**config.mk**
```make
export PLATFORM = ihp-sg13g2
export DESIGN_NAME = fft_scheduler
export DESIGN_NICKNAME = d
export VERILOG_FILES = /design/src/rtl/fft_pkg.sv /design/src/rtl/fft_sched_wb_pipe.sv /design/src/rtl/fft_scheduler.sv
export SDC_FILE = /design/constraint.sdc
export NUM_CORES = 1
export LEC_CHECK = 0
export BUFFER_PORTS_ARGS = -buffer_cell sg13g2_buf_2
export CORE_MARGIN = 35
export CORE_UTILIZATION = 58
export CTS_CLUSTER_SIZE = 4
export DETAILED_ROUTE_END_ITERATION = 10
export GPL_TIMING_DRIVEN = 0
export PLACE_DENSITY = 0.9
export SETUP_SLACK_MARGIN = 0.05
export SYNTH_ARGS = -nofsm -noshare
export SYNTH_HDL_FRONTEND = slang
export SYNTH_SLANG_ARGS = --single-unit
```
**constraint.sdc**
```tcl
create_clock -name clk -period 1.55 [get_ports clk]
set_input_delay 0.0775 -clock clk [delete_from_list [all_inputs] [get_ports clk]]
set_output_delay 0.0775 -clock clk [all_outputs]
set_load 0.02 [all_outputs]
```
**src/rtl/fft_pkg.sv**
```systemverilog
// fft_pkg: shared types and defaults for the FFT address scheduler.
// Holds the FSM state enum, the default transform geometry and the helper
// that sizes the stage counter.
package fft_pkg;

    localparam int FFT_N_PTS  = 64;
    localparam int FFT_LOG2_N = 6;
    localparam int FFT_BF_LAT = 2;

    typedef enum logic [1:0] {
        S_IDLE  = 2'd0,
        S_RUN   = 2'd1,
        S_DRAIN = 2'd2,
        S_DONE  = 2'd3
    } fft_state_t;

    // Width of the stage number; never narrower than one bit.
    function automatic int stage_width(input int log2n);
        return (log2n > 1) ? $clog2(log2n) : 1;
    endfunction

endpackage

```
**src/rtl/fft_sched_wb_pipe.sv**
```systemverilog
// fft_sched_wb_pipe: LAT-deep shift register carrying the issue strobe and
// the butterfly pair addresses forward to writeback.
// en freezes the line in place; flush clears every slot so in-flight
// writebacks are squashed. Updates on the falling clock edge.
module fft_sched_wb_pipe #(
    parameter int LAT = 2,
    parameter int AW  = 6
) (
    input  logic          clk,
    input  logic          rst,
    input  logic          en,
    input  logic          flush,
    input  logic          v_in,
    input  logic [AW-1:0] a_in,
    input  logic [AW-1:0] b_in,
    output logic          v_out,
    output logic [AW-1:0] a_out,
    output logic [AW-1:0] b_out
);

    logic [LAT-1:0]         v_q;
    logic [LAT-1:0][AW-1:0] a_q;
    logic [LAT-1:0][AW-1:0] b_q;

    // Shift valid and addresses one slot per enabled cycle; flush empties the line.
    always_ff @(negedge clk or negedge rst) begin
        if (!rst) begin
            v_q <= '0;
            a_q <= '0;
            b_q <= '0;
        end else if (flush) begin
            v_q <= '0;
            a_q <= '0;
            b_q <= '0;
        end else if (en) begin
            v_q[0] <= v_in;
            a_q[0] <= a_in;
            b_q[0] <= b_in;
            for (int i = 1; i < LAT; i++) begin
                v_q[i] <= v_q[i-1];
                a_q[i] <= a_q[i-1];
                b_q[i] <= b_q[i-1];
            end
        end
    end

    assign v_out = v_q[LAT-1];
    assign a_out = a_q[LAT-1];
    assign b_out = b_q[LAT-1];

endmodule

```
**src/rtl/fft_scheduler.sv**
```systemverilog
// fft_scheduler: radix-2 in-place FFT address sequencer.
// Issues one butterfly read per cycle for each of LOG2_N stages, inserts a
// BF_LAT-cycle drain between stages so the next stage never reads a word
// before its last writeback, and replays the read addresses as writeback
// addresses BF_LAT cycles later through fft_sched_wb_pipe.
// All state updates on the falling clock edge; rst is async active-low.
// Optional build macro FFT_SCHED_HOLD_EN adds a hold input that freezes
// the pass while in RUN or DRAIN.
//
// state | meaning
// ------+---------------------------------------------------------------
// IDLE  | waiting for start; outputs quiet, indices keep last values
// RUN   | one butterfly issued per cycle, k = 0 .. N_PTS/2-1
// DRAIN | no reads for BF_LAT cycles while the stage's last writes land
// DONE  | one cycle after the final drain; done pulses on the exit edge
module fft_scheduler
    import fft_pkg::*;
#(
    parameter int N_PTS  = FFT_N_PTS,
    parameter int LOG2_N = FFT_LOG2_N,
    parameter int BF_LAT = FFT_BF_LAT
) (
    input  logic                             clk,
    input  logic                             rst,
    input  logic                             start,
    input  logic                             abort,
`ifdef FFT_SCHED_HOLD_EN
    input  logic                             hold,
`endif
    output logic                             busy,
    output logic                             done,
    output logic [stage_width(LOG2_N)-1:0]   stage,
    output logic                             rd_en,
    output logic [LOG2_N-1:0]                idx_a,
    output logic [LOG2_N-1:0]                idx_b,
    output logic [LOG2_N-2:0]                tw_idx,
    output logic                             wr_en,
    output logic [LOG2_N-1:0]                wr_idx_a,
    output logic [LOG2_N-1:0]                wr_idx_b
);

    localparam int AW = LOG2_N;
    localparam int KW = LOG2_N - 1;
    localparam int SW = stage_width(LOG2_N);

    fft_state_t      state_q;
    logic [KW-1:0]   k_q;
    logic [SW-1:0]   s_q;
    logic [2:0]      dcnt_q;
    logic            busy_q;
    logic            done_q;
    logic            rd_en_q;
    logic            hold_q;
    logic [AW-1:0]   idx_a_q;
    logic [AW-1:0]   idx_b_q;
    logic [KW-1:0]   tw_q;

    logic            frozen;
    logic [KW-1:0]   nk;
    logic [SW-1:0]   ns;
    logic [AW-1:0]   kk;
    logic [AW-1:0]   mask;
    logic [AW-1:0]   ca;
    logic [AW-1:0]   cb;
    logic [KW-1:0]   ctw;
    int              sh;

    logic            pipe_v;
    logic [AW-1:0]   pipe_a;
    logic [AW-1:0]   pipe_b;

`ifdef FFT_SCHED_HOLD_EN
    assign frozen = hold && ((state_q == S_RUN) || (state_q == S_DRAIN));
`else
    assign frozen = 1'b0;
`endif

    // Select the butterfly that would be issued at the next edge.
    always_comb begin
        nk = '0;
        ns = '0;
        if (state_q == S_RUN) begin
            nk = k_q + 1'b1;
            ns = s_q;
        end else if (state_q == S_DRAIN) begin
            nk = '0;
            ns = s_q + 1'b1;
        end
    end

    // Pair addresses and twiddle index for butterfly nk of stage ns.
    // idx_a has a zero at bit ns, so adding the half-span sets that bit.
    always_comb begin
        sh   = int'(ns);
        kk   = {1'b0, nk};
        mask = (AW'(1) << sh) - AW'(1);
        ca   = ((kk >> sh) << (sh + 1)) + (kk & mask);
        cb   = ca + (AW'(1) << sh);
        ctw  = KW'((kk & mask) << (KW - sh));
    end

    // Sequencer FSM with registered strobes; abort beats everything but reset.
    always_ff @(negedge clk or negedge rst) begin
        if (!rst) begin
            state_q <= S_IDLE;
            k_q     <= '0;
            s_q     <= '0;
            dcnt_q  <= '0;
            busy_q  <= 1'b0;
            done_q  <= 1'b0;
            rd_en_q <= 1'b0;
            hold_q  <= 1'b0;
            idx_a_q <= '0;
            idx_b_q <= '0;
            tw_q    <= '0;
        end else if (abort) begin
            state_q <= S_IDLE;
            k_q     <= '0;
            s_q     <= '0;
            dcnt_q  <= '0;
            busy_q  <= 1'b0;
            done_q  <= 1'b0;
            rd_en_q <= 1'b0;
            hold_q  <= 1'b0;
        end else begin
            done_q <= 1'b0;
            hold_q <= frozen;
            if (!frozen) begin
                case (state_q)
                    S_IDLE: begin
                        if (start) begin
                            state_q <= S_RUN;
                            busy_q  <= 1'b1;
                            k_q     <= '0;
                            s_q     <= '0;
                            rd_en_q <= 1'b1;
                            idx_a_q <= ca;
                            idx_b_q <= cb;
                            tw_q    <= ctw;
                        end
                    end
                    S_RUN: begin
                        if (k_q == KW'(N_PTS / 2 - 1)) begin
                            state_q <= S_DRAIN;
                            rd_en_q <= 1'b0;
                            dcnt_q  <= 3'(BF_LAT - 1);
                        end else begin
                            k_q     <= nk;
                            rd_en_q <= 1'b1;
                            idx_a_q <= ca;
                            idx_b_q <= cb;
                            tw_q    <= ctw;
                        end
                    end
                    S_DRAIN: begin
                        if (dcnt_q == 3'd0) begin
                            if (s_q == SW'(LOG2_N - 1)) begin
                                state_q <= S_DONE;
                            end else begin
                                state_q <= S_RUN;
                                s_q     <= ns;
                                k_q     <= '0;
                                rd_en_q <= 1'b1;
                                idx_a_q <= ca;
                                idx_b_q <= cb;
                                tw_q    <= ctw;
                            end
                        end else begin
                            dcnt_q <= dcnt_q - 1'b1;
                        end
                    end
                    S_DONE: begin
                        state_q <= S_IDLE;
                        busy_q  <= 1'b0;
                        done_q  <= 1'b1;
                        k_q     <= '0;
                        s_q     <= '0;
                    end
                    default: state_q <= S_IDLE;
                endcase
            end
        end
    end

    // The delay line is fed from the registered read strobe, so writeback
    // trails the visible read by exactly BF_LAT advancing cycles.
    fft_sched_wb_pipe #(
        .LAT (BF_LAT),
        .AW  (AW)
    ) u_wb_pipe (
        .clk   (clk),
        .rst   (rst),
        .en    (!frozen),
        .flush (abort),
        .v_in  (rd_en_q),
        .a_in  (idx_a_q),
        .b_in  (idx_b_q),
        .v_out (pipe_v),
        .a_out (pipe_a),
        .b_out (pipe_b)
    );

    assign busy     = busy_q;
    assign done     = done_q;
    assign stage    = s_q;
    assign rd_en    = rd_en_q & ~hold_q;
    assign idx_a    = idx_a_q;
    assign idx_b    = idx_b_q;
    assign tw_idx   = tw_q;
    assign wr_en    = pipe_v & ~hold_q;
    assign wr_idx_a = pipe_a;
    assign wr_idx_b = pipe_b;

endmodule
```
# Yosys cells after proc, flatten, opt, wreduce, memory -nomap -nowiden
# Index checks and enable logic that the tools add are counted.
[op_classes] addsub=8 eq_ne=15 shifts=4 muxes=52 bitwise=2 reduce_logical=14
[ops] operator="two-way mux 5 bit" count=10
[ops] operator="two-way mux 6 bit" count=8
[ops] operator="case mux 6 bit (3 select lines)" count=2
[ops] operator="<< shifter 6 x 32 -> 5 bit" count=1
[ops] operator="two-way mux 3 bit" count=9
[ops] operator="two-way mux 12 bit" count=2
[ops] operator="case mux 5 bit (4 select lines)" count=1
[ops] operator="case mux 5 bit (3 select lines)" count=1
[ops] operator="adder 6 bit" count=2
[ops] operator="two-way mux 2 bit" count=6
[ops] operator="inequality test 3 bit, second input constant" count=4
[ops] operator="AND reduction 4 bit" count=3
[ops] operator="case mux 3 bit (3 select lines)" count=1
[ops] operator="nonzero test 3 bit" count=3
[ops] operator="two-way mux 1 bit" count=8
[ops] operator="case mux 2 bit (4 select lines)" count=1
[ops] operator="nonzero test 4 bit" count=2
[ops] operator="bitwise AND 5 x 6 -> 6 bit" count=1
[ops] operator="inequality test 2 bit, second input constant" count=3
[ops] operator="inequality test 3 x 2 -> 1 bit, second input constant" count=2
[ops] operator="case mux 3 bit (2 select lines)" count=1
[ops] operator="AND reduction 3 bit" count=2
[ops] operator="AND reduction 6 bit" count=1
[ops] operator="<< shifter 1 x 3 -> 6 bit, first input constant" count=1
[ops] operator="other kinds (19)" count=20
[totals] register_bits=59 input_bits=4 out_inout_bits=36 wordCells=110

# Depth between registers and ports, before layout
# Gate-level depths: netlist of the first run.
[depth] depth_word=11 depth_mapped=9 mapped_depth_nobuf=6

# Hierarchy
# A second synthesis of the first run with hierarchy kept.
[hier_totals] cells_unflattened=406 hier_area_um2=6431.4
[by_module_without_submodules] mod="fft_scheduler" n_inst=1 cells_each=280 area_each_um2=4001.9 seq_area_each_um2=1616.6
[by_module_without_submodules] mod="fft_sched_wb_pipe" n_inst=1 cells_each=126 area_each_um2=2429.5 seq_area_each_um2=1273.7

==> results.cfg, run 1 <==
[run_status]
status = finished, violations left
violations = max-fanout violations, negative setup slack

[worst_setup_path]
critPathCaptureType = register
r2r-end = idx_a[3]
timing.rr.start = stage[1]
reg2reg_depth = 11
critPathArrivalTime_ns = 2.69
start_kind = register
crit_path_max_fanout = 7
crit_type = register to register
rrSetupSlack_ns = -0.16
critPathRequiredTime_ns = 2.53

[job]
drv_cap = 0

[cts]
cts.clk_slew.worst_paths_ns = 0.07
worstSkewPairLatency_ns = 0.37
clockBufferDepth = 2
cts_sinks = 59
cts_made_buffers = 17
cts_root_buf = buf_4
cts_tree = done
htree_levels = 4

[global_route]
grt_pass1_wl_mm = 27.4
gr-total-overflow = 0
grt_max_degree = 17
grt.total_usage_pct = 8.55
grt_pass1_vias = 3633
antenna_found_initial = 0

[drt]
drtIter0Drc = 837
drtPass1Iterations = 5
metal2_length_mm = 9.26
vias = 4538
wl_metal4_mm = 5.73
antenna_left = 0
route.detailed.drc = 0
wl_per_cell_um = 45.0
drt-total-wl_mm = 24.8
wl_metal3_mm = 9.21
routed_via_density = 8.22

[floorplan]
die_area_sq_um = 29200
fp.coreArea_sq_um = 9530
io_pins = 40
start_util_pct = 62.1
tapCellCount = 0
die_h_um = 171
num_rows = 25
die_x_um = 171

[yosys]
synthCells = 375
ys_seq_elements = 59
ys_seq_area_share_pct = 48.9
synthDistinctLibCells = 35
yosysTopAreaCellShare_pct = 48.9
synth_ff_type = dfrbpq_1
yosys-top-cells-count = dfrbpq_1, nor2_1, a21oi_1, o21ai_1
post-synth-top-count-cell = dfrbpq_1
netlist_area_sq_um = 5920
syn_avg_cell_area_sq_um = 15.8
yosysTopAreaCell = dfrbpq_1
synth.area.top_cells = dfrbpq_1, nor2_1, a21oi_1
syn_nets = 379
yosys_warnings = 1

[place]
placement.io_buffers = 39
dpl.hpwl_mm = 10.4
placed_area_sq_um = 6530
place_congestion = 0.514

[timing]
setup_violations = 17
fin_crit_ns = 1.71
hold_violations = 0
final.setup.worst_slack_ns = -0.163
drv_fanout = 1
max_freq_mhz = 584
skew_ns = 0.0590
max-slew-margin-rel_pct = 82.5
slew_viol_final = 0
fin_crit_sh_pct = 111
worst_pin_slew_ns = 0.439
rsz0062_at_grt = true

[finish]
drive_gt1_share_pct = 29.5
area_delta_synth_final_pct = 44.6
antennaDiodeCount = 0
num-fill-cells = 187
design_area_sq_um = 8550
utilization_pct = 89.8
nNetsFinal = 553

[power]
cellPowerDensity_nw_per_um2 = 583
power_leakage_nw = 175
peakVddDrop_uv = 6360

[worst_hold_path]
min_from = u_wb_pipe.a_q[5]
min_to = u_wb_pipe.a_out[5]
worstHoldPathCells = 1
hold_class = register to register
==> timing repair <==
item | CTS | global route
hold buffers | 0 | 0
resized for setup | 69 | 77
setup buffers | 11 | 27
pin swaps | 18 | 26
gates cloned | 0 | 0
endpoints found under the setup margin | 55 | 61
==> metrics by stage <==
step / setup TNS (ns) / hold WS [ns] / setup slack [ns] / total power [mW] / instances
2_1_floorplan: -1.44 / 0.246 / -0.148 / 2.72 / 375
3_3_place_gp: -20.51 / 0.247 / -0.292 / 2.86 / 414
3_5_place_dp: -18.70 / 0.251 / -0.638 / 2.91 / 447
6_report: -1.36 / 0.246 / -0.163 / 4.99 / 552
5_1_grt: -1.49 / 0.261 / -0.141 / 5.08 / 552
4_1_cts: 0 / 0.260 / 0.0118 / 4.51 / 526
==> logic make-up after synthesis <==
kind of cell,Yosys count,synth area share [%]
flip-flops,59,48.9
AO/OA/AOI/OAI,85,14.7
multiplexers,2,0.613
buffers and inverters,59,8.96
AND/OR/NAND/NOR,164,25.4
XOR/XNOR,6,1.47
==> state kept, by name (all words and copies together) (netlist names) <==
signal / flops
u_wb_pipe.b_q: 6
rd_en_q: 1
busy: 1
stage: 3
k_q: 5
state_q: 2
u_wb_pipe.b_out: 6
u_wb_pipe.a_out: 6
idx_b: 6
done: 1
tw_idx: 5
u_wb_pipe.v_q: 2
u_wb_pipe.a_q: 6
dcnt_q: 3
idx_a: 6
==> worst max-delay path: stages (launching register included) <==
cell and delay, ns:
dfrbpq_2 0.22, buf_2 0.12, nand2b_1 0.21, o21ai_1 0.30, or4_1 0.18, buf_8 0.09, buf_16 0.08, buf_16 0.07
buf_1 0.09, buf_8 0.08, nor2_2 0.03, a22oi_1 0.09
==> cell usage in the layout (no fill, tap or decap), types with 7 or more instances in the layout <==
cell type,instances
nor3_1,8
a21oi_1,22
nor2b_1,23
o21ai_1,26
inv_1,83
buf_1,47
buf_8,64
dfrbpq_2,27
nor2_1,28
buf_16,7
nand2b_1,14
a21o_1,9
nand2_1,19
a22oi_1,17
buf_4,10
dfrbpq_1,32
nand3_1,14
nor2_2,7
and2_1,9
buf_2,25
==> final cells by class <==
class	instances	area (sq um)	area share (%)
sequential	59	2940	34.4
multi-input combinational	257	2620	30.7
timing repair buffer	110	1790	21.0
clock buffer	17	392	4.58
buffer	26	356	4.16
clock inverter	64	348	4.07
inverter	19	103	1.21
==> report_power, final <==
group	switching (mW)	internal, mW	total [mW]
clock network	0.993	0.914	1.91
registers	0.0756	2.22	2.30
logic	0.396	0.385	0.781
total	1.46	3.52	4.99
==> per-layer routing <==
layer,part of all wire [%],global-route usage (%),up-vias
Metal5,2.5,0,-
Metal4,23,2.31,106
Metal3,37,11.8,704
Metal2,37,21.4,2053
Metal1,-,-,1675
==> worst max-delay path by stage <==
stage / from / to / slack, ns / cells past startpoint
CTS: start / tw_idx[4] / 0.01 / 9
finish: stage[1] / idx_a[3] / -0.16 / 11
floorplan: start / idx_b[4] / -0.15 / 7
global route: stage[1] / idx_a[3] / -0.14 / 11
detailed placement: start / idx_b[1] / -0.64 / 9
global placement: start / idx_a[0] / -0.29 / 7
No activity file was read; power rests on OpenSTA's default activity.
==> inputs of run 2 (changes only) <==
--- a/config.mk
+++ b/config.mk
@@ -12,7 +12,6 @@
 export DETAILED_ROUTE_END_ITERATION = 10
 export GPL_TIMING_DRIVEN = 0
 export PLACE_DENSITY = 0.9
-export SETUP_SLACK_MARGIN = 0.05
 export SYNTH_ARGS = -nofsm -noshare
 export SYNTH_HDL_FRONTEND = slang
 export SYNTH_SLANG_ARGS = --single-unit
==> run 2 against run 1 <==
- the run still ends with max-fanout violations, negative setup slack unresolved
- clock-buffer cell count did not move
- cell area fell by 7.7%
- clock power fell by 7%
- via count fell by 11%
- sequential power fell by 2%
- wire length fell by 19%
- first-iteration DRC count fell by 50%
- setup slack improved by 0.020 ns
- combinational power fell by 19%
- final cell count fell by 2.9%
- die area did not move
- critical endpoint is now idx_b[5]
- largest cell class unchanged
==> results.cfg, run 2 (synthesized netlist as in run 1, its figures left out) <==
[run_status]
status = finished, violations left
violations = max-fanout violations, negative setup slack

[finish]
utilization_pct = 82.9
final_cells = 536
area_delta_synth_final_pct = 33.4
final_cell_mix = inv_1, dfrbpq_1, buf_1
nNetsFinal = 537
final_common_cell = inv_1
drive_gt1_share_pct = 22.2
num-fill-cells = 279
antennaDiodeCount = 0

[worst_setup_path]
critPathRequiredTime_ns = 0.97
critPathArrivalTime_ns = 1.12
crit_end = idx_b[5]
crit_type = input port to register
start_kind = input port
timing.rr.start = stage[2]
path_cells = buf_16, a221oi_1, buf_2, or4_1, buf_8, buf_16, buf_16, a21oi_2, and2_1, a22oi_1
worstSetupStartpoint = start
slowest_delay_ns = 0.23
r2r-end = idx_b[5]
crit_path_max_fanout = 6
rrSetupSlack_ns = -0.10
reg2reg_depth = 9
critPathMostFrequentCell = buf_16
cpMaxStageDelayCell = or4_1
critPathCaptureType = register

[place]
dp_cells = 447
placement.io_buffers = 39
dpl.hpwl_mm = 10.3
place_congestion = 0.517

[timing]
worst_hold_slack_ns = 0.258
setup_violations = 20
hold_violations = 0
worst_pin_slew_ns = 0.441
drv_fanout = 1
rsz0062_at_grt = true
max-slew-margin-rel_pct = 82.4
final.setup.worst_slack_ns = -0.144
skew_ns = 0.0314
slew_viol_final = 0

[global_route]
grt.busiest_layer = Metal2
metal2_usage_pct = 19.4
gr-total-overflow = 0
grt_use_metal3_pct = 11.0
antenna_found_initial = 0
grt_pass1_vias = 3441
metal4_usage_pct = 1.37
grt.total_usage_pct = 7.66
grt_max_degree = 17
grt_pass1_wl_mm = 25.0

[floorplan]
io_pins = 40
die_x_um = 171
fp.coreArea_sq_um = 9530
start_util_pct = 62.1
num_rows = 25
die_h_um = 171
tapCellCount = 0
die_area_sq_um = 29200

[cts]
clockBufferDepth = 2
cts_tree = done
cts_root_buf = buf_4
cts.clk_slew.worst_paths_ns = 0.05
worstSkewPairLatency_ns = 0.35
cts_sinks = 59
htree_levels = 4
cts_made_buffers = 17

[drt]
routed_via_density = 7.53
wl_per_cell_um = 37.5
drt-total-wl_mm = 20.1
vias = 4035
route.detailed.drc = 0
antenna_left = 0
drtIter0Drc = 416
drtPass1Iterations = 5

[worst_hold_path]
hold_class = register to register
worstHoldPathCells = 1

[power]
swShare_pct = 27.3
power_leakage_nw = 189
power_mw = 4.67
p_int_mw = 3.39
p_sw_mw = 1.27
cellPowerDensity_nw_per_um2 = 591
p_seq_share_pct = 48.5
combPwrFrac_pct = 13.5
peakVddDrop_uv = 6770
power_frac_clock_pct = 37.9

[job]
drv_cap = 0
==> run 2: how the worst min path moves through the flow <==
stage                           startpoint                 end  slack, ns
after floorplan           u_wb_pipe.a_q[0]  u_wb_pipe.a_out[0]       0.25
after global placement    u_wb_pipe.b_q[1]  u_wb_pipe.b_out[1]       0.25
after detailed placement  u_wb_pipe.a_q[1]  u_wb_pipe.a_out[1]       0.25
after CTS                 u_wb_pipe.a_q[1]  u_wb_pipe.a_out[1]       0.24
after global routing      u_wb_pipe.a_q[0]  u_wb_pipe.a_out[0]       0.26
final                     u_wb_pipe.a_q[0]  u_wb_pipe.a_out[0]       0.26
==> run 2: routing by layer <==
layer | wire length, um | share of wire (%)
Metal2 | 8510 | 42
Metal3 | 7650 | 38
Metal4 | 3780 | 19
Metal5 | 142 | 0.71
==> run 2: cell type report <==
class	count	area, sq um	area share [%]
multi-input cells	257	2590	32.8
plain buffers	29	381	4.83
clock inverters	64	348	4.41
flip-flops and latches	59	2900	36.7
repair buffers	91	1180	15.0
clock buffers	17	392	4.96
inverters	19	103	1.31
==> run 2: worst max-delay path, delay by kind of cell <==
family / cells / cell delay [ns]
buffers and inverters: 5 / 0.41
AND/OR/NAND/NOR: 2 / 0.36
AO/OA/AOI/OAI: 3 / 0.27
==> run 2: power by group through the flow <==
stage	clock, mW	sequential, mW	combinational (mW)
finish	1.77	2.26	0.632
CTS	1.63	2.25	0.517
detailed placement	0.165	2.26	0.479
floorplan	0.165	2.29	0.266
global placement	0.165	2.26	0.440
global route	1.88	2.27	0.658
==> run 2: what timing repair did <==
item                                    CTS  global route
gates resized for setup                  23            48
hold buffers                              0             0
pin swaps                                 6            21
endpoints found under the setup margin   20            55
setup buffers                             5            14
gates cloned                              0             0
==> run 2: metrics by stage <==
| stage | TNS [ns] | cell area, sq um | setup WS (ns) |
|---|---|---|---|
| CTS | -0.0664 | 7430 | -0.0349 |
| floorplan | -1.44 | 5930 | -0.148 |
| detailed placement | -17.88 | 6530 | -0.644 |
| finish | -1.20 | 7890 | -0.144 |
| global route | -1.31 | 7890 | -0.154 |
| global placement | -20.60 | 6290 | -0.292 |
==> inputs of run 3 (changes only) <==
--- a/config.mk
+++ b/config.mk
@@ -6,12 +6,14 @@
 export NUM_CORES = 1
 export LEC_CHECK = 0
 export BUFFER_PORTS_ARGS = -buffer_cell sg13g2_buf_2
+export CELL_PAD_IN_SITES_DETAIL_PLACEMENT = 1
+export CELL_PAD_IN_SITES_GLOBAL_PLACEMENT = 2
 export CORE_MARGIN = 35
-export CORE_UTILIZATION = 58
+export CORE_UTILIZATION = 39
 export CTS_CLUSTER_SIZE = 4
 export DETAILED_ROUTE_END_ITERATION = 10
 export GPL_TIMING_DRIVEN = 0
-export PLACE_DENSITY = 0.9
+export PLACE_DENSITY = 0.91
 export SYNTH_ARGS = -nofsm -noshare
 export SYNTH_HDL_FRONTEND = slang
 export SYNTH_SLANG_ARGS = --single-unit
==> run 3 against run 2 <==
- the run still ends with max-fanout violations, negative setup slack unresolved
- setup slack better by 0.14 ns
- register-to-register slack better by 0.16 ns
- wire length is 14% lower
- sequential power hardly changed
- clock skew is 0.0037 ns higher
- utilization is 29 points lower
- final cell count is 1.7% higher
- via count is 16% lower
- sequential cell count stayed put
- global-route usage is 1.7 points lower
- sequential share of layout area is 0.89 points higher
- largest power group unchanged
- highest routed layer is now Metal4
==> results.cfg, run 3 (synthesized netlist as in run 1, its figures left out) <==
[worst_setup_path]
crit_path_max_fanout = 1
critPathRequiredTime_ns = 1.47
crit_end = wr_idx_a[3]
critPathArrivalTime_ns = 1.48
start_kind = register
crit_type = register to output port
reg2reg_depth = 11
critPathCaptureType = output port
timing.rr.start = state_q[1]
rrSetupSlack_ns = 0.06
r2r-end = idx_b[2]
worstSetupStartpoint = u_wb_pipe.a_out[3]

[floorplan]
io_pins = 40
num_rows = 31
start_util_pct = 41.1
die_x_um = 193
die_h_um = 193
tapCellCount = 0
fp.coreArea_sq_um = 14400
die_area_sq_um = 37300

[timing]
slew_viol_final = 0
setup_violations = 1
final.setup.worst_slack_ns = -0.00328
skew_ns = 0.0351
max-slew-margin-rel_pct = 86.4
drv_fanout = 1
worst_pin_slew_ns = 0.341
hold_violations = 0
worst_hold_slack_ns = 0.255

[place]
placement.io_buffers = 39
dp_cells = 447
place_congestion = 0.495
placed_area_sq_um = 6530
pre_cts_ws_ns = -0.663
dpl.hpwl_mm = 11.9

[power]
peakVddDrop_uv = 9830
swShare_pct = 24.3
combPwrFrac_pct = 12.4
power_frac_clock_pct = 36.8
power_leakage_nw = 408
p_seq_share_pct = 50.8
p_int_mw = 3.36
p_sw_mw = 1.08
cellPowerDensity_nw_per_um2 = 576

[worst_hold_path]
hold_class = register to register

[cts]
cts_root_buf = buf_4
cts_made_buffers = 17
htree_levels = 4
cts_tree = done
cts.clk_slew.worst_paths_ns = 0.03
clockBufferDepth = 2
cts_sinks = 59
cts_hold_buf = 0
worstSkewPairLatency_ns = 0.34

[finish]
num-fill-cells = 1022
final_common_cell = inv_1
ff_latch_area_sq_um = 2900
nNetsFinal = 546
final_cell_mix = inv_1, dfrbpq_1, buf_1
utilization_pct = 53.6
design_area_sq_um = 7710
area_delta_synth_final_pct = 30.4
drive_gt1_share_pct = 21.5
antennaDiodeCount = 0
multi_input_area_sq_um = 2570
final_cells = 545

[global_route]
gr-total-overflow = 0
grt_pass1_wl_mm = 25.0
grt_max_degree = 17
grt_pass1_vias = 3433
antenna_found_initial = 0
grt.total_usage_pct = 5.98

[drt]
drtIter0Drc = 280
drt-total-wl_mm = 17.3
routed_via_density = 6.19
vias = 3376
drtPass1Iterations = 4
route.detailed.drc = 0
antenna_left = 0
wl_per_cell_um = 31.7

[job]
drv_cap = 0

[run_status]
status = finished, violations left
violations = max-fanout violations, negative setup slack
## run 3: worst max-delay path, cell delays in order (launching register included)
cell      delay (ns)
dfrbpq_1        0.18
buf_1           0.09
buf_2           0.11
## run 3: power by group through the flow
| stage | Clock [mW] | Combinational [mW] | Sequential (mW) |
|---|---|---|---|
| floorplan | 0.165 | 0.266 | 2.29 |
| global placement | 0.165 | 0.449 | 2.26 |
| detailed placement | 0.165 | 0.487 | 2.27 |
| CTS | 1.64 | 0.509 | 2.25 |
| global route | 1.80 | 0.601 | 2.27 |
| finish | 1.63 | 0.552 | 2.26 |
## run 3: worst min path at each step
stage,to,slack (ns),from,depth (start not counted)
finish,u_wb_pipe.a_out[4],0.26,u_wb_pipe.a_q[4],1
global placement,u_wb_pipe.a_out[3],0.25,u_wb_pipe.a_q[3],1
floorplan,u_wb_pipe.a_out[0],0.25,u_wb_pipe.a_q[0],1
detailed placement,u_wb_pipe.a_out[3],0.25,u_wb_pipe.a_q[3],1
CTS,u_wb_pipe.a_out[4],0.26,u_wb_pipe.a_q[4],1
global route,u_wb_pipe.a_out[4],0.26,u_wb_pipe.a_q[4],1
## run 3: repair_timing
| action | in CTS | in global routing |
|---|---|---|
| resized for setup | 24 | 32 |
| pin swaps | 8 | 15 |
| endpoints found under the hold margin | 0 | 0 |
| endpoints found under the setup margin | 48 | 35 |
| setup buffers | 8 | 13 |
## run 3: metrics by stage
stage                     total power, mW  setup TNS (ns)
final                                4.44        -0.00328
after CTS                            4.41        -0.00627
after floorplan                      2.72           -1.44
after global placement               2.88          -23.98
after detailed placement             2.92          -24.00
after global routing                 4.67          -0.138
## run 3: layout make-up
type,count,area share [%]
clock buffers,17,5.08
multi-input cells,257,33.3
inverters,19,1.34
flip-flops and latches,59,37.6
repair buffers,93,12.6
clock inverters,64,4.52
plain buffers,36,5.58
## run 3: metal layers
| metal | share of wire [%] | global-route usage (%) | wire length, um |
|---|---|---|---|
| Metal3 | 40 | 8.88 | 6840 |
| Metal4 | 7.2 | 0.507 | 1250 |
| Metal5 | 0 | 0 | 0 |
| Metal2 | 53 | 15.3 | 9190 |
